`src/rtl/program_counter_stack.sv`:
```
// Program counter with absolute load, signed relative branch and a hardware
// call/return stack. COUNT is the instruction fetch address; the decoder
// drives the strobes, and the control unit watches occupancy and faults.
module program_counter_stack #(
    parameter int                ADDR_W    = 8,
    parameter int                STACK_D   = 4,
    parameter logic [ADDR_W-1:0] RESET_VEC = '0,
    parameter int                STEP      = 1
) (
    input  logic                             CLK,
    input  logic                             RESET_N,
    input  logic                             EN,
    input  logic                             LOAD,
    input  logic [ADDR_W-1:0]                LOAD_ADDR,
    input  logic                             BRANCH,
    input  logic [ADDR_W-1:0]                OFFSET,
    input  logic                             CALL,
    input  logic                             RET,
    input  logic                             FAULT_CLR,
    output logic [ADDR_W-1:0]                COUNT,
    output logic                             ON,
    output logic [$clog2(STACK_D+1)-1:0]     STACK_LVL,
    output logic                             STACK_FULL,
    output logic                             STACK_EMPTY,
    output logic                             FAULT_OVF,
    output logic                             FAULT_UNF
);

    localparam int                LVL_W   = $clog2(STACK_D + 1);
    localparam logic [ADDR_W-1:0] STEP_V  = ADDR_W'(STEP);
    localparam logic [LVL_W-1:0]  LVL_MAX = LVL_W'(STACK_D);
    localparam logic [LVL_W-1:0]  LVL_ONE = LVL_W'(1);

    logic [ADDR_W-1:0]        count_q, count_d;
    logic [LVL_W-1:0]         lvl_q, lvl_d;
    logic                     ovf_q, ovf_d;
    logic                     unf_q, unf_d;
    logic [ADDR_W-1:0]        stack_q [STACK_D];

    logic                     full, empty;
    logic                     push;
    logic                     ovf_set, unf_set;
    logic [ADDR_W-1:0]        ret_addr;
    logic [ADDR_W-1:0]        top;
    logic signed [ADDR_W-1:0] count_s;
    logic signed [ADDR_W-1:0] offset_s;

    assign full     = (lvl_q == LVL_MAX);
    assign empty    = (lvl_q == '0);
    assign ret_addr = count_q + STEP_V;
    assign count_s  = $signed(count_q);
    assign offset_s = $signed(OFFSET);

    // Select the top-of-stack entry (index lvl_q-1) without a narrowing index cast
    always_comb begin
        top = '0;
        for (int i = 0; i < STACK_D; i++) begin
            if (lvl_q == LVL_W'(i + 1)) begin
                top = stack_q[i];
            end
        end
    end

    // Choose the single action for this cycle by priority LOAD > CALL > RET > BRANCH > step
    always_comb begin
        count_d = count_q;
        lvl_d   = lvl_q;
        push    = 1'b0;
        ovf_set = 1'b0;
        unf_set = 1'b0;
        if (LOAD) begin
            count_d = LOAD_ADDR;
        end else if (EN) begin
            if (CALL) begin
                if (full) begin
                    ovf_set = 1'b1;
                end else begin
                    push    = 1'b1;
                    lvl_d   = lvl_q + LVL_ONE;
                    count_d = LOAD_ADDR;
                end
            end else if (RET) begin
                if (empty) begin
                    unf_set = 1'b1;
                end else begin
                    lvl_d   = lvl_q - LVL_ONE;
                    count_d = top;
                end
            end else if (BRANCH) begin
                // Two's-complement add of equal widths wraps modulo 2^ADDR_W
                count_d = $unsigned(count_s + offset_s);
            end else begin
                count_d = count_q + STEP_V;
            end
        end
        // A fault event in the same cycle as a clear keeps the flag set
        ovf_d = ovf_set | (ovf_q & ~FAULT_CLR);
        unf_d = unf_set | (unf_q & ~FAULT_CLR);
    end

    // Control state: PC, occupancy and sticky faults, asynchronously reset
    always_ff @(posedge CLK or negedge RESET_N) begin
        if (!RESET_N) begin
            count_q <= RESET_VEC;
            lvl_q   <= '0;
            ovf_q   <= 1'b0;
            unf_q   <= 1'b0;
        end else begin
            count_q <= count_d;
            lvl_q   <= lvl_d;
            ovf_q   <= ovf_d;
            unf_q   <= unf_d;
        end
    end

    // Return-address storage; contents are meaningless above STACK_LVL so no reset
    always_ff @(posedge CLK) begin
        for (int i = 0; i < STACK_D; i++) begin
            if (push && (lvl_q == LVL_W'(i))) begin
                stack_q[i] <= ret_addr;
            end
        end
    end

    assign COUNT       = count_q;
    assign ON          = EN;
    assign STACK_LVL   = lvl_q;
    assign STACK_FULL  = full;
    assign STACK_EMPTY = empty;
    assign FAULT_OVF   = ovf_q;
    assign FAULT_UNF   = unf_q;

endmodule

```
`config.mk`:
```
export PLATFORM = asap7
export DESIGN_NAME = program_counter_stack
export DESIGN_NICKNAME = d
export VERILOG_FILES = /design/src/rtl/program_counter_stack.sv
export SDC_FILE = /design/constraint.sdc
export NUM_CORES = 1
export LEC_CHECK = 0
export BUFFER_PORTS_ARGS = -buffer_cell BUFx2_ASAP7_75t_R
export CAP_MARGIN = 20
export CORE_MARGIN = 1.5
export CORE_UTILIZATION = 45
export CORNER = TC
export DETAILED_ROUTE_END_ITERATION = 16
export GPL_ROUTABILITY_DRIVEN = 0
export PLACE_DENSITY = 0.68
export SLEW_MARGIN = 25
export SYNTH_ARGS = -nofsm -noshare
export SYNTH_HDL_FRONTEND = slang
export SYNTH_SLANG_ARGS = --single-unit
```
`constraint.sdc`:
```
# times in ps, capacitances in fF
create_clock -name CLK -period 726 [get_ports CLK]
set_input_delay 145.2 -clock CLK [delete_from_list [all_inputs] [get_ports CLK]]
set_output_delay 145.2 -clock CLK [all_outputs]
set_load 5 [all_outputs]
```
After elaboration in Yosys (flattened, before gate mapping) --
Memory sizes are Yosys's and may differ from the RTL's. Cells that the tools add are included.
Word-level totals: bits in registers 13, RAM bits 32, input port bits 24, output and inout port bits 16, word-level logic and storage cells 80, memories kept 1
Memories:
- stack_q | words 4, width 8, read ports 4, clocked after memory_dff 0, wr ports 1, RTL line 38 | logic [ADDR_W-1:0] stack_q [STACK_D];
Operators by class: $add $sub $neg 4, equal/unequal tests 8, muxes and demuxes 45, bitwise operators 6, reductions and logical operators 12
Operator list (count):
- $mux W8 | 14
- $mux W1 | 24
- $reduce_or A8 Y1 | 3
- $mux W3 | 4
- $add A8 B1 Y8 const B | 1
- $add A8 B8 Y8 | 1
- $eq A3 B2 Y1 const B | 2
- $mux W2 | 3
- $reduce_and A5 Y1 | 1
- $logic_and A1 B1 Y1 | 4
- $ne A2 B2 Y1 const B | 2
- $ne A4 B4 Y1 const B | 1
- $reduce_bool A2 Y1 | 2
- $add A3 B1 Y3 const B | 1
- $eq A3 B1 Y1 const B | 1
- $eq A3 B3 Y1 const B | 1
- $logic_not A3 Y1 | 1
- $ne A3 B3 Y1 const B | 1
- $reduce_and A3 Y1 | 1
- $sub A3 B1 Y3 const B | 1
- $and A1 B1 Y1 | 2
- $not A1 Y1 | 2
- $or A1 B1 Y1 | 2

Longest topological paths before layout --
Gate-level depths: netlist of the first run.
word-level depth 12, mapped depth 11, depth with buffers taken out 10

Least setup slack after synthesis of the first run --
Ideal clock, no wire load.
kind input to register, from input OFFSET[0], to register count_q[6], in the netlist COUNT[6], setup time 22.7 ps, data arrival time 374.1 ps, data required time 703.3 ps, slack 329.2 ps, stages 9, path buffers 0, path through AND2x2 FAx1 INVx1 MAJx2 AO221x1 OA211x2 XNOR2x2 OR2x2 AO221x1
On the way: cells in the longest elaborated chain, start to end 6
Ends and longest elaborated chain:
- from (decl) | RTL line 16 | input logic [ADDR_W-1:0] OFFSET,
- $add A8 B8 Y8 | RTL line 91 | count_d = $unsigned(count_s + offset_s);
- $mux W8 | RTL line 89 | end else if (BRANCH) begin
- $mux W8 | RTL line 82 | end else if (RET) begin
- $mux W8 | RTL line 74 | if (CALL) begin
- $mux W8 | RTL line 73 | end else if (EN) begin
- $mux W8 | RTL line 71 | if (LOAD) begin
- to (signal assigned) | RTL line 109 | count_q <= count_d;
- to (decl) | RTL line 34 | logic [ADDR_W-1:0] count_q, count_d;
Every way passes these cells. The select of a mux whose other input is x is not followed. A chain may end at the register's enable or synchronous reset.

Final worst setup path of the first run --
from register lvl_q[0], in the netlist STACK_LVL[0], to output STACK_FULL
On the way: cells in the longest elaborated chain, start to end 1
Ends and longest elaborated chain:
- from (decl) | RTL line 35 | logic [LVL_W-1:0] lvl_q, lvl_d;
- from (signal assigned) | RTL line 110 | lvl_q <= lvl_d;
- $eq A3 B3 Y1 | RTL line 48 | assign full = (lvl_q == LVL_MAX);
- to (decl) | RTL line 23 | output logic STACK_FULL,
Every way passes these cells.

==> results.sh, run 1 <==
export IMPL_outcome="complete, no violations"
export IMPL_numCtsBuffers=5
export IMPL_detail_route_drc_violations=0
export IMPL_placed_cells=421
export IMPL_dieWidth_um=12.6
export IMPL_yosysTopAreaCellShare_pct=22.7
export IMPL_most_common_cell_in_the_synthesized_netlist="AO21x1_ASAP7_75t_R"
export IMPL_r2r_slack_ps=326
export IMPL_netlist_top_cells_area="DFFHQNx1_ASAP7_75t_R, DFFASRHQNx1_ASAP7_75t_R, AO21x1_ASAP7_75t_R"
export IMPL_worst_hold_path_type="flop to flop"
export IMPL_hold_path_startpoint="stack_q[0][3]$_DFFE_PP_"
export IMPL_cts_sinks=45
export IMPL_die_area_um2=158
export IMPL_combinational_share_of_power_pct=47.4
export IMPL_seq_area_frac_synth_pct=34.7
export IMPL_antenna_violating_nets_post_route=0
export IMPL_cp_cell_sequence="NAND2x1 > OR2x2 > INVx1 > BUFx2"
export IMPL_htreeDepth=2
export IMPL_startpoint_type="flop"
export IMPL_path_clk_slew_ps=42
export IMPL_synthToLayoutAreaGrowth_pct=10.8
export IMPL_cts_resized=0
export IMPL_drt_wirelength_per_cell_um=1.94
export IMPL_cell_type_with_the_highest_aggregate_area_in_the_netlist="DFFHQNx1_ASAP7_75t_R"
export IMPL_dp_hpwl_um=634
export IMPL_total_m4_wirelength_after_detailed_routing_um=50
export IMPL_clkLatencyLatePin_ps=55
export IMPL_fin_worst_skew_ps=6.28
export IMPL_async_flop_share_pct=28.9
export IMPL_p_sw_share_pct=38.1
export IMPL_timing_critical_path_arrival_ps=335
export IMPL_vias_per_cell=6.85
export IMPL_num_nets_final=385
export IMPL_tritoncts="built"
export IMPL_grt_usage_pct=6.30
export IMPL_initial_utilization_pct=47.1
export IMPL_rsz0062_at_grt="no"
export IMPL_root_buffer="BUFx2_ASAP7_75t_R"
export IMPL_synth_area_um2=41.1
export IMPL_drt_wl_total_um=831
export IMPL_initialDrtViolationCount=92
export IMPL_total_internal_power_w=0.000235
export IMPL_crit_path_end_kind="output port"
export IMPL_first_global_vias=2720
export IMPL_drv_slew=0
export IMPL_place_port_buffers=39
export IMPL_timing_rr_end="COUNT[2]$_DFFE_PN0P_"
export IMPL_layout_filler_cells=495
export IMPL_pin_count=40
export IMPL_hold_path_endpoint="stack_q[0][3]$_DFFE_PP_"
export IMPL_number_of_placement_rows=34
export IMPL_routed_wl_m3_um=394
export IMPL_ys_warnings_count=1
export IMPL_die_h_um=12.6
export IMPL_synthesized_flop_and_latch_total=45
export IMPL_layout_drive_gt1_share_pct=32.4
export IMPL_drt_pass1_iter_count=3
export IMPL_p_clk_share_pct=10.0
export IMPL_max_cap_viol_count=0
export IMPL_antenna_cells=0
export IMPL_critPathMaxStageDelay_ps=133
export IMPL_postCtsSetupBuffers=0
export IMPL_worst_slew_pin_transition_ps=171
export IMPL_critical_path_slowest_cell="DFFASRHQNx1_ASAP7_75t_R"
export IMPL_main_flop_type_after_synthesis="DFFHQNx1_ASAP7_75t_R"
export IMPL_share_seq_of_total_power_pct=42.5
export IMPL_cts_buffer_depth=2
export IMPL_post_synth_cell_area_avg_um2=0.127
export IMPL_synth_lib_cells_used_distinct=32
export IMPL_power_ir_vdd_worst_mv=2.09
export IMPL_core_area_um2=87.2
export IMPL_ys_top_cells_by_count="AO21x1_ASAP7_75t_R, DFFHQNx1_ASAP7_75t_R, INVx1_ASAP7_75t_R"
export IMPL_setup_tns_ps=0
export IMPL_cells_after_synth=324
export IMPL_wirelength_m2_um=354
export IMPL_worst_case_headroom_to_the_max_slew_limit_pct=46.6
export IMPL_ff2ff_path_depth=7
export IMPL_static_leakage_power_nw=32.2
export IMPL_finalHoldViolations=0
export IMPL_p_switching_w=0.000145
export IMPL_min_path_cells=2
export IMPL_route_vias_total=2939
export IMPL_min_period_ps=480
export IMPL_largest_net_degree_at_the_start_of_global_routing=19
export IMPL_critical_path_peak_fanout=18
export IMPL_grt_first_pass_wirelength_um=1330
export IMPL_required_ps=581
export IMPL_power_density_nw_per_um2=8350
export IMPL_holdWs_ps=62.4
export IMPL_achievable_frequency_ghz=2.08
export IMPL_cts_hold_buffers=0
export IMPL_global_route_congestion_overflow_total=0
export IMPL_crit_type="flop to output port"
export IMPL_rr_startpoint="STACK_LVL[1]$_DFFE_PN0P_"
export IMPL_final_min_period_over_clock_period_pct=66.1
export IMPL_fin_util_pct=52.2
export IMPL_final_setup_viol_count=0
export IMPL_final_std_cells_w_o_fill=429
==> routing by layer <==
metal,part of all wire (%),vias to the layer above,GRT usage (%)
M5,3.7,0,1.64
M2,43,1619,15.1
M7,0,-,0
M6,0,0,0
M4,6.0,31,1.52
M3,47,128,12.4
M1,-,1161,-
==> power by group through the flow <==
stage                     Sequential [W]  Combinational (W)  Clock [W]
after floorplan                 0.000151           0.000171          0
after global placement          0.000165           0.000179          0
after detailed placement        0.000165           0.000180          0
after CTS                       0.000162           0.000181  0.0000387
after global routing            0.000164           0.000189  0.0000408
final                           0.000162           0.000180  0.0000382
==> how the worst max path moves through the flow <==
stage / startpoint / to / slack [ps] / depth (start not counted)
floorplan: OFFSET[0] / COUNT[6]$_DFFE_PN0P_ / 329 / 9
global placement: OFFSET[0] / COUNT[6]$_DFFE_PN0P_ / 306 / 10
detailed placement: OFFSET[0] / COUNT[6]$_DFFE_PN0P_ / 303 / 10
CTS: STACK_LVL[0]$_DFFE_PN0P_ / STACK_FULL / 247 / 4
global route: STACK_LVL[0]$_DFFE_PN0P_ / STACK_FULL / 230 / 4
finish: STACK_LVL[0]$_DFFE_PN0P_ / STACK_FULL / 246 / 4
==> worst max-delay path, delay by kind of cell (launching register included) <==
kind	cells	cell delay, ps
flops	1	133
simple gates	2	84
buf+inv	2	60
==> cells by family (layout without fill, tap and decap cells) <==
family,Yosys count,in the layout,share of synthesized area (%)
fa+ha+maj,5,5,1.77
compound gates,97,97,25.7
xor+xnor,20,20,7.85
buf+inv,53,78,7.24
other cells,1,13,0.106
flops,45,45,34.7
simple gates,103,103,22.6
==> stage by stage <==
step           power, W  cell area [um^2]  worst slack [ps]
5_1_grt        0.000394              45.5               230
2_1_floorplan  0.000322              41.6               329
3_3_place_gp   0.000344              44.8               306
4_1_cts        0.000381              45.5               247
6_report       0.000380              45.5               246
3_5_place_dp   0.000345              44.8               303
==> area by class of cell <==
cell class	count	area, um^2	area share [%]
clock buffer	7	0.642	1.41
sequential	45	14.3	31.3
multi-input combinational	225	23.8	52.3
tap	68	1.98	4.36
inverter	31	1.36	2.98
tie	13	0.569	1.25
timing repair buffer	39	2.84	6.25
clock inverter	1	0.0729	0.160
==> flip-flops by register name (all words and copies together) (netlist names) <==
name and count:
COUNT 8, stack_q 32, STACK_LVL 3, FAULT_OVF 1, FAULT_UNF 1
==> cells in the final DEF, fill, tap and decap left out <==
master	instances
AND2x2_ASAP7_75t_R	13
AND3x1_ASAP7_75t_R	11
AND4x1_ASAP7_75t_R	3
AND5x1_ASAP7_75t_R	1
AO21x1_ASAP7_75t_R	42
AO221x1_ASAP7_75t_R	10
AO22x1_ASAP7_75t_R	6
AOI211x1_ASAP7_75t_R	1
AOI21x1_ASAP7_75t_R	2
BUFx10_ASAP7_75t_R	1
BUFx2_ASAP7_75t_R	45
DFFASRHQNx1_ASAP7_75t_R	13
DFFHQNx1_ASAP7_75t_R	32
FAx1_ASAP7_75t_R	1
INVx1_ASAP7_75t_R	31
INVx3_ASAP7_75t_R	1
MAJx2_ASAP7_75t_R	4
NAND2x1_ASAP7_75t_R	17
NAND3x1_ASAP7_75t_R	2
NOR2x1_ASAP7_75t_R	28
OA211x2_ASAP7_75t_R	5
OA21x2_ASAP7_75t_R	17
OA22x2_ASAP7_75t_R	3
OAI21x1_ASAP7_75t_R	5
OAI22x1_ASAP7_75t_R	6
OR2x2_ASAP7_75t_R	9
OR3x1_ASAP7_75t_R	15
OR4x1_ASAP7_75t_R	3
OR5x1_ASAP7_75t_R	1
TIEHIx1_ASAP7_75t_R	13
XNOR2x1_ASAP7_75t_R	1
XNOR2x2_ASAP7_75t_R	14
XOR2x2_ASAP7_75t_R	5
Note: power is estimated with default switching activity, not from simulation.
==> run 2, diff against run 1 <==
--- a/config.mk
+++ b/config.mk
@@ -5,6 +5,7 @@
 export SDC_FILE = /design/constraint.sdc
 export NUM_CORES = 1
 export LEC_CHECK = 0
+export ABC_AREA = 1
 export BUFFER_PORTS_ARGS = -buffer_cell BUFx2_ASAP7_75t_R
 export CAP_MARGIN = 20
 export CORE_MARGIN = 1.5
@@ -12,7 +13,7 @@
 export CORNER = TC
 export DETAILED_ROUTE_END_ITERATION = 16
 export GPL_ROUTABILITY_DRIVEN = 0
-export PLACE_DENSITY = 0.68
+export PLACE_DENSITY = 0.7
 export SLEW_MARGIN = 25
 export SYNTH_ARGS = -nofsm -noshare
 export SYNTH_HDL_FRONTEND = slang
==> constraint.sdc (replaced) <==
# times in ps, capacitances in fF
create_clock -name CLK -period 430 [get_ports CLK]
set_input_delay 86 -clock CLK [delete_from_list [all_inputs] [get_ports CLK]]
set_output_delay 86 -clock CLK [all_outputs]
set_load 5 [all_outputs]
==> run 2 against run 1 <==
Net effect:
- hold slack worse by 39 ps
- synthesized area is 4.0% higher
- via count is 1.4% higher
- register-to-register slack worse by 220 ps
- highest routed layer unchanged
==> results.sh, run 2 <==
export IMPL_dpl_cell_area_um2=47.3
export IMPL_cell_type_with_the_highest_aggregate_area_in_the_netlist="DFFHQNx1_ASAP7_75t_R"
export IMPL_vias_per_cell=6.41
export IMPL_power_density_nw_per_um2=13200
export IMPL_ys_top_cells_by_count="INVx1_ASAP7_75t_R, NOR2x1_ASAP7_75t_R, AO21x1_ASAP7_75t_R"
export IMPL_drv_slew=0
export IMPL_worst_hold_path_type="primary input to asynchronous set/reset pin"
export IMPL_final_min_period_over_clock_period_pct=77.7
export IMPL_ff2ff_path_depth=8
export IMPL_drt_pass1_iter_count=4
export IMPL_htreeDepth=2
export IMPL_worst_slew_pin_transition_ps=132
export IMPL_drt_wirelength_per_cell_um=1.78
export IMPL_startpoint_type="flop"
export IMPL_r2r_slack_ps=108
export IMPL_timing_rr_end="COUNT[4]$_DFFE_PN0P_"
export IMPL_synthToLayoutAreaGrowth_pct=12.6
export IMPL_postCtsSetupBuffers=0
export IMPL_outcome="complete, no violations"
export IMPL_rr_startpoint="STACK_LVL[1]$_DFFE_PN0P_"
export IMPL_yosysTopAreaCellShare_pct=21.9
export IMPL_pin_count=40
export IMPL_grt_usage_pct=6.33
export IMPL_fin_worst_skew_ps=6.09
export IMPL_tritoncts="built"
export IMPL_most_common_cell_in_the_synthesized_netlist="INVx1_ASAP7_75t_R"
export IMPL_crit_path_end_kind="output port"
export IMPL_synth_lib_cells_used_distinct=32
export IMPL_async_flop_share_pct=28.9
export IMPL_dieWidth_um=12.7
export IMPL_most_common_layout_cells="INVx1_ASAP7_75t_R, NOR2x1_ASAP7_75t_R, BUFx2_ASAP7_75t_R, AO21x1_ASAP7_75t_R, DFFHQNx1_ASAP7_75t_R"
export IMPL_drt_wl_total_um=826
export IMPL_post_synth_cell_area_avg_um2=0.123
export IMPL_cts_sinks=45
export IMPL_numCtsBuffers=5
export IMPL_min_period_ps=334
export IMPL_worst_case_headroom_to_the_max_slew_limit_pct=58.8
export IMPL_top_register="stack_q"
export IMPL_final_setup_viol_count=0
export IMPL_cts_resized=0
export IMPL_max_cap_viol_count=0
export IMPL_die_h_um=12.7
export IMPL_finalHoldViolations=0
export IMPL_routed_wl_m3_um=410
export IMPL_ys_warnings_count=1
export IMPL_path_clk_slew_ps=46
export IMPL_required_ps=344
export IMPL_power_ir_vdd_worst_mv=3.23
export IMPL_num_nets_final=419
export IMPL_antenna_violating_nets_post_route=0
export IMPL_timing_critical_path_arrival_ps=248
export IMPL_cts_hold_buffers=0
export IMPL_total_m4_wirelength_after_detailed_routing_um=42
export IMPL_largest_net_degree_at_the_start_of_global_routing=16
export IMPL_number_of_placement_rows=35
export IMPL_root_buffer="BUFx2_ASAP7_75t_R"
export IMPL_static_leakage_power_nw=34.2
export IMPL_synthesized_flop_and_latch_total=45
export IMPL_wirelength_m2_um=335
export IMPL_layout_drive_gt1_share_pct=24.8
export IMPL_antenna_cells=0
export IMPL_netlist_top_cells_area="DFFHQNx1_ASAP7_75t_R, DFFASRHQNx1_ASAP7_75t_R, NOR2x1_ASAP7_75t_R"
export IMPL_final_cell_area_um2=48.1
export IMPL_first_global_vias=2894
export IMPL_initialDrtViolationCount=68
export IMPL_main_flop_type_after_synthesis="DFFHQNx1_ASAP7_75t_R"
export IMPL_seq_area_frac_synth_pct=33.4
export IMPL_crit_type="flop to output port"
export IMPL_die_area_um2=162
export IMPL_initial_utilization_pct=46.5
export IMPL_core_area_um2=91.9
export IMPL_synth_area_um2=42.7
export IMPL_clkLatencyLatePin_ps=59
export IMPL_critical_path_peak_fanout=8
export IMPL_route_vias_total=2980
export IMPL_largest_reg_flops=32
export IMPL_place_port_buffers=39
export IMPL_dp_hpwl_um=660
export IMPL_mostFrequentLayoutCell="INVx1_ASAP7_75t_R"
export IMPL_cts_buffer_depth=2
export IMPL_setup_tns_ps=0
export IMPL_detail_route_drc_violations=0
export IMPL_grt_first_pass_wirelength_um=1350
export IMPL_rsz0062_at_grt="no"
export IMPL_global_route_congestion_overflow_total=0
export IMPL_cells_after_synth=347
export IMPL_achievable_frequency_ghz=2.99
run 2: changes by cell type in the layout (fill, tap and decap cells not counted), sizes merged, moves of 9 or more:
cell / change
AO221: -9
AOI21: +26
INV: +28
NOR2: +24
OAI21: +12
OR2: -9
OR3: -13
run 2: how the worst max path moves through the flow:
stage,slack [ps],start,end,depth (start not counted)
floorplan,112,COUNT[1]$_DFFE_PN0P_,COUNT[4]$_DFFE_PN0P_,10
global placement,108,LOAD,stack_q[0][6]$_DFFE_PP_,7
detailed placement,106,LOAD,stack_q[0][2]$_DFFE_PP_,7
CTS,95,STACK_LVL[1]$_DFFE_PN0P_,STACK_FULL,3
global route,84,STACK_LVL[1]$_DFFE_PN0P_,STACK_FULL,3
finish,96,STACK_LVL[1]$_DFFE_PN0P_,STACK_FULL,3
run 2: per-layer routing:
layer  vias up  share of wire, %  track usage, %
M1        1204                 -               -
M2        1631                41            14.2
M3         107                50            12.9
M4          38               5.1            1.60
M5           0               4.5            2.00
M6           0                 0               0
M7           -                 0               0
run 2: power by group:
part	total (W)	internal [W]	leakage [nW]	switching, W
clock	0.0000700	0.0000248	0.904	0.0000452
combinational	0.000313	0.000135	23.7	0.000178
sequential	0.000252	0.000211	9.57	0.0000411
total	0.000635	0.000371	34.2	0.000264
run 2: worst max-delay path: stages (launching register included):
cell                     delay, ps
DFFASRHQNx1_ASAP7_75t_R         89
NAND2x2_ASAP7_75t_R             35
NOR2x2_ASAP7_75t_R              27
BUFx2_ASAP7_75t_R               36
run 2: layout make-up:
cell class	count	area (um^2)
timing repair buffer	39	2.84
inverter	58	2.71
clock inverter	2	0.204
multi-input combinational	232	24.9
fill	509	43.8
tap	70	2.04
clock buffer	6	0.569
tie	13	0.569
sequential	45	14.3
run 2: cell families (layout without fill, tap and decap cells):
| logic type | Yosys count | in the layout | share of synthesized area, % |
|---|---|---|---|
| AOI/OAI and AO/OA | 114 | 114 | 28.8 |
| xor gates and xnor gates | 19 | 19 | 7.14 |
| adders and majority gates | 1 | 1 | 0.478 |
| buffers and inverters | 69 | 105 | 8.23 |
| DFF | 45 | 45 | 33.4 |
| other | 1 | 13 | 0.102 |
| and+or+nand+nor | 98 | 98 | 21.8 |
run 2: metrics by stage:
step | util [%] | setup WS, ps | instances | power [W] | hold WS (ps)
3_3_place_gp | 51.5 | 108 | 457 | 0.000571 | 64.6
3_5_place_dp | 51.5 | 106 | 457 | 0.000572 | 64.7
2_1_floorplan | - | 112 | 359 | 0.000529 | 63.0
5_1_grt | 52.3 | 83.6 | 465 | 0.000659 | 20.2
6_report | 52.3 | 95.9 | 465 | 0.000635 | 23.0
4_1_cts | 52.3 | 94.5 | 465 | 0.000637 | 23.9
==> run 3, diff against run 2 <==
--- a/config.mk
+++ b/config.mk
@@ -13,7 +13,7 @@
 export CORNER = TC
 export DETAILED_ROUTE_END_ITERATION = 16
 export GPL_ROUTABILITY_DRIVEN = 0
-export PLACE_DENSITY = 0.7
+export PLACE_DENSITY = 0.68
 export SLEW_MARGIN = 25
 export SYNTH_ARGS = -nofsm -noshare
 export SYNTH_HDL_FRONTEND = slang
==> constraint.sdc (replaced) <==
# times in ps, capacitances in fF
create_clock -name CLK -period 330 [get_ports CLK]
set_input_delay 66 -clock CLK [delete_from_list [all_inputs] [get_ports CLK]]
set_output_delay 66 -clock CLK [all_outputs]
set_load 5 [all_outputs]
==> run 3 against run 2 <==
Net effect:
- core utilization is 1.1 points higher
- highest routed layer unchanged
- register-to-register slack worse by 86 ps
- sequential cell count unchanged
- cell area up 2.1%
- count of clock-buffer cells in the layout rose by 1
==> results.sh, run 3 (same netlist as run 2, synthesis figures left out) <==
export IMPL_outcome="complete, no violations"
export IMPL_largest_net_degree_at_the_start_of_global_routing=15
export IMPL_drt_wl_total_um=850
export IMPL_timing_rr_end="COUNT[6]$_DFFE_PN0P_"
export IMPL_static_leakage_power_nw=35.8
export IMPL_global_route_congestion_overflow_total=0
export IMPL_p_switching_w=0.000344
export IMPL_ff2ff_path_depth=8
export IMPL_root_buffer="BUFx2_ASAP7_75t_R"
export IMPL_fin_worst_skew_ps=6.19
export IMPL_path_clk_slew_ps=45
export IMPL_initial_utilization_pct=46.5
export IMPL_htreeDepth=2
export IMPL_crit_type="flop to output port"
export IMPL_place_port_buffers=39
export IMPL_timing_critical_path_arrival_ps=252
export IMPL_startpoint_type="flop"
export IMPL_drt_wirelength_per_cell_um=1.79
export IMPL_rr_startpoint="STACK_LVL[0]$_DFFE_PN0P_"
export IMPL_cts_sinks=45
export IMPL_worst_case_headroom_to_the_max_slew_limit_pct=69.2
export IMPL_rsz0062_at_grt="no"
export IMPL_num_nets_final=428
export IMPL_initialDrtViolationCount=37
export IMPL_core_area_um2=91.9
export IMPL_cts_hold_buffers=0
export IMPL_top_register="stack_q"
export IMPL_synthToLayoutAreaGrowth_pct=15.0
export IMPL_critPathTopFamily="flip-flops"
export IMPL_min_period_ps=318
export IMPL_pin_count=40
export IMPL_total_internal_power_w=0.000510
export IMPL_placed_cells=465
export IMPL_route_vias_total=3090
export IMPL_finalHoldViolations=0
export IMPL_power_density_nw_per_um2=17400
export IMPL_die_h_um=12.7
export IMPL_p_clk_share_pct=12.6
export IMPL_preCtsSetupSlack_ps=25.8
export IMPL_vias_per_cell=6.52
export IMPL_largest_reg_flops=32
export IMPL_dp_hpwl_um=682
export IMPL_antenna_cells=0
export IMPL_setup_tns_ps=0
export IMPL_tritoncts="built"
export IMPL_timing_final_ws_setup_ps=12.0
export IMPL_grt_usage_pct=6.40
export IMPL_cts_resized=0
export IMPL_detail_route_drc_violations=0
export IMPL_mostFrequentLayoutCell="INVx1_ASAP7_75t_R"
export IMPL_postCtsSetupBuffers=0
export IMPL_p_sw_share_pct=40.3
export IMPL_dieWidth_um=12.7
export IMPL_number_of_placement_rows=35
export IMPL_layout_drive_gt1_share_pct=26.5
export IMPL_power_ir_vdd_worst_mv=4.50
export IMPL_fin_util_pct=53.4
export IMPL_first_global_vias=2907
export IMPL_clkLatencyLatePin_ps=57
export IMPL_combinational_share_of_power_pct=49.2
export IMPL_share_seq_of_total_power_pct=38.2
export IMPL_worst_slew_pin_transition_ps=98.5
export IMPL_drt_pass1_iter_count=2
export IMPL_final_min_period_over_clock_period_pct=96.4
export IMPL_grt_first_pass_wirelength_um=1370
export IMPL_final_setup_viol_count=0
export IMPL_critical_path_peak_fanout=7
export IMPL_critical_path_depth=4
export IMPL_max_cap_viol_count=0
export IMPL_drv_slew=0
export IMPL_critical_path_slowest_cell="DFFASRHQNx1_ASAP7_75t_R"
export IMPL_final_std_cells_w_o_fill=474
export IMPL_design_power_total_w=0.000854
export IMPL_antenna_violating_nets_post_route=0
export IMPL_crit_path_end_kind="output port"
export IMPL_cts_buffer_depth=2
export IMPL_worst_hold_path_type="primary input to asynchronous set/reset pin"
export IMPL_die_area_um2=162
export IMPL_numCtsBuffers=5
export IMPL_critPathMaxStageDelay_ps=87
export IMPL_r2r_slack_ps=23
export IMPL_cp_num_buf_inv=2
export IMPL_cp_cell_sequence="NAND2x2 > NOR2x2 > BUFx3 > BUFx2"
export IMPL_required_ps=264
export IMPL_most_common_layout_cells="INVx1_ASAP7_75t_R, NOR2x1_ASAP7_75t_R, BUFx2_ASAP7_75t_R, AO21x1_ASAP7_75t_R, DFFHQNx1_ASAP7_75t_R"
export IMPL_achievable_frequency_ghz=3.14
[run 3: power groups by stage]
stage	sequential, W	combinational [W]	clock (W)
final	0.000327	0.000420	0.000107
after floorplan	0.000327	0.000362	0
after CTS	0.000328	0.000418	0.000108
after global routing	0.000331	0.000440	0.000113
after global placement	0.000335	0.000414	0
after detailed placement	0.000335	0.000416	0
[run 3: how the worst max path moves through the flow]
stage | startpoint | endpoint | slack [ps]
after detailed placement | STACK_LVL[1]$_DFFE_PN0P_ | COUNT[0]$_DFFE_PN0P_ | 26
after global routing | STACK_LVL[0]$_DFFE_PN0P_ | STACK_FULL | 0.7
after global placement | STACK_LVL[1]$_DFFE_PN0P_ | COUNT[0]$_DFFE_PN0P_ | 28
after CTS | STACK_LVL[1]$_DFFE_PN0P_ | STACK_FULL | 7
final | STACK_LVL[0]$_DFFE_PN0P_ | STACK_FULL | 12
after floorplan | COUNT[1]$_DFFE_PN0P_ | COUNT[4]$_DFFE_PN0P_ | 12
[run 3: final cells by class]
class	count	area, um^2
clock buffers	7	0.919
clock inverters	1	0.0729
fillers	519	42.8
inverters	58	2.71
multi-input cells	232	24.9
flip-flops and latches	45	14.3
well taps	70	2.04
tie cells	13	0.569
repair buffers	48	3.63
[run 3: routing by layer]
metal / GRT usage (%) / up-vias / wire [um]
M1: - / 1222 / -
M2: 14.5 / 1688 / 341
M3: 13.2 / 141 / 417
M4: 1.48 / 39 / 53
M5: 1.85 / 0 / 37
M6: 0 / 0 / 0
M7: 0 / - / 0
[run 3: per-stage QoR]
step / area, um^2 / hold WS (ps)
after CTS: 49.0 / 5.41
after floorplan: 43.2 / 44.8
after detailed placement: 48.0 / 64.8
after global placement: 48.0 / 64.5
after global routing: 49.1 / 3.00
final: 49.1 / 5.32
[run 3: worst register-to-register path, stage by stage (launching register included)]
cell and delay [ps]:
DFFASRHQNx1_ASAP7_75t_R 87, NAND2x2_ASAP7_75t_R 35, NOR2x2_ASAP7_75t_R 23, AND3x1_ASAP7_75t_R 22, OR3x1_ASAP7_75t_R 34, NAND2x2_ASAP7_75t_R 37, INVx6_ASAP7_75t_R 31, AOI21x1_ASAP7_75t_R 22
AOI21x1_ASAP7_75t_R 14
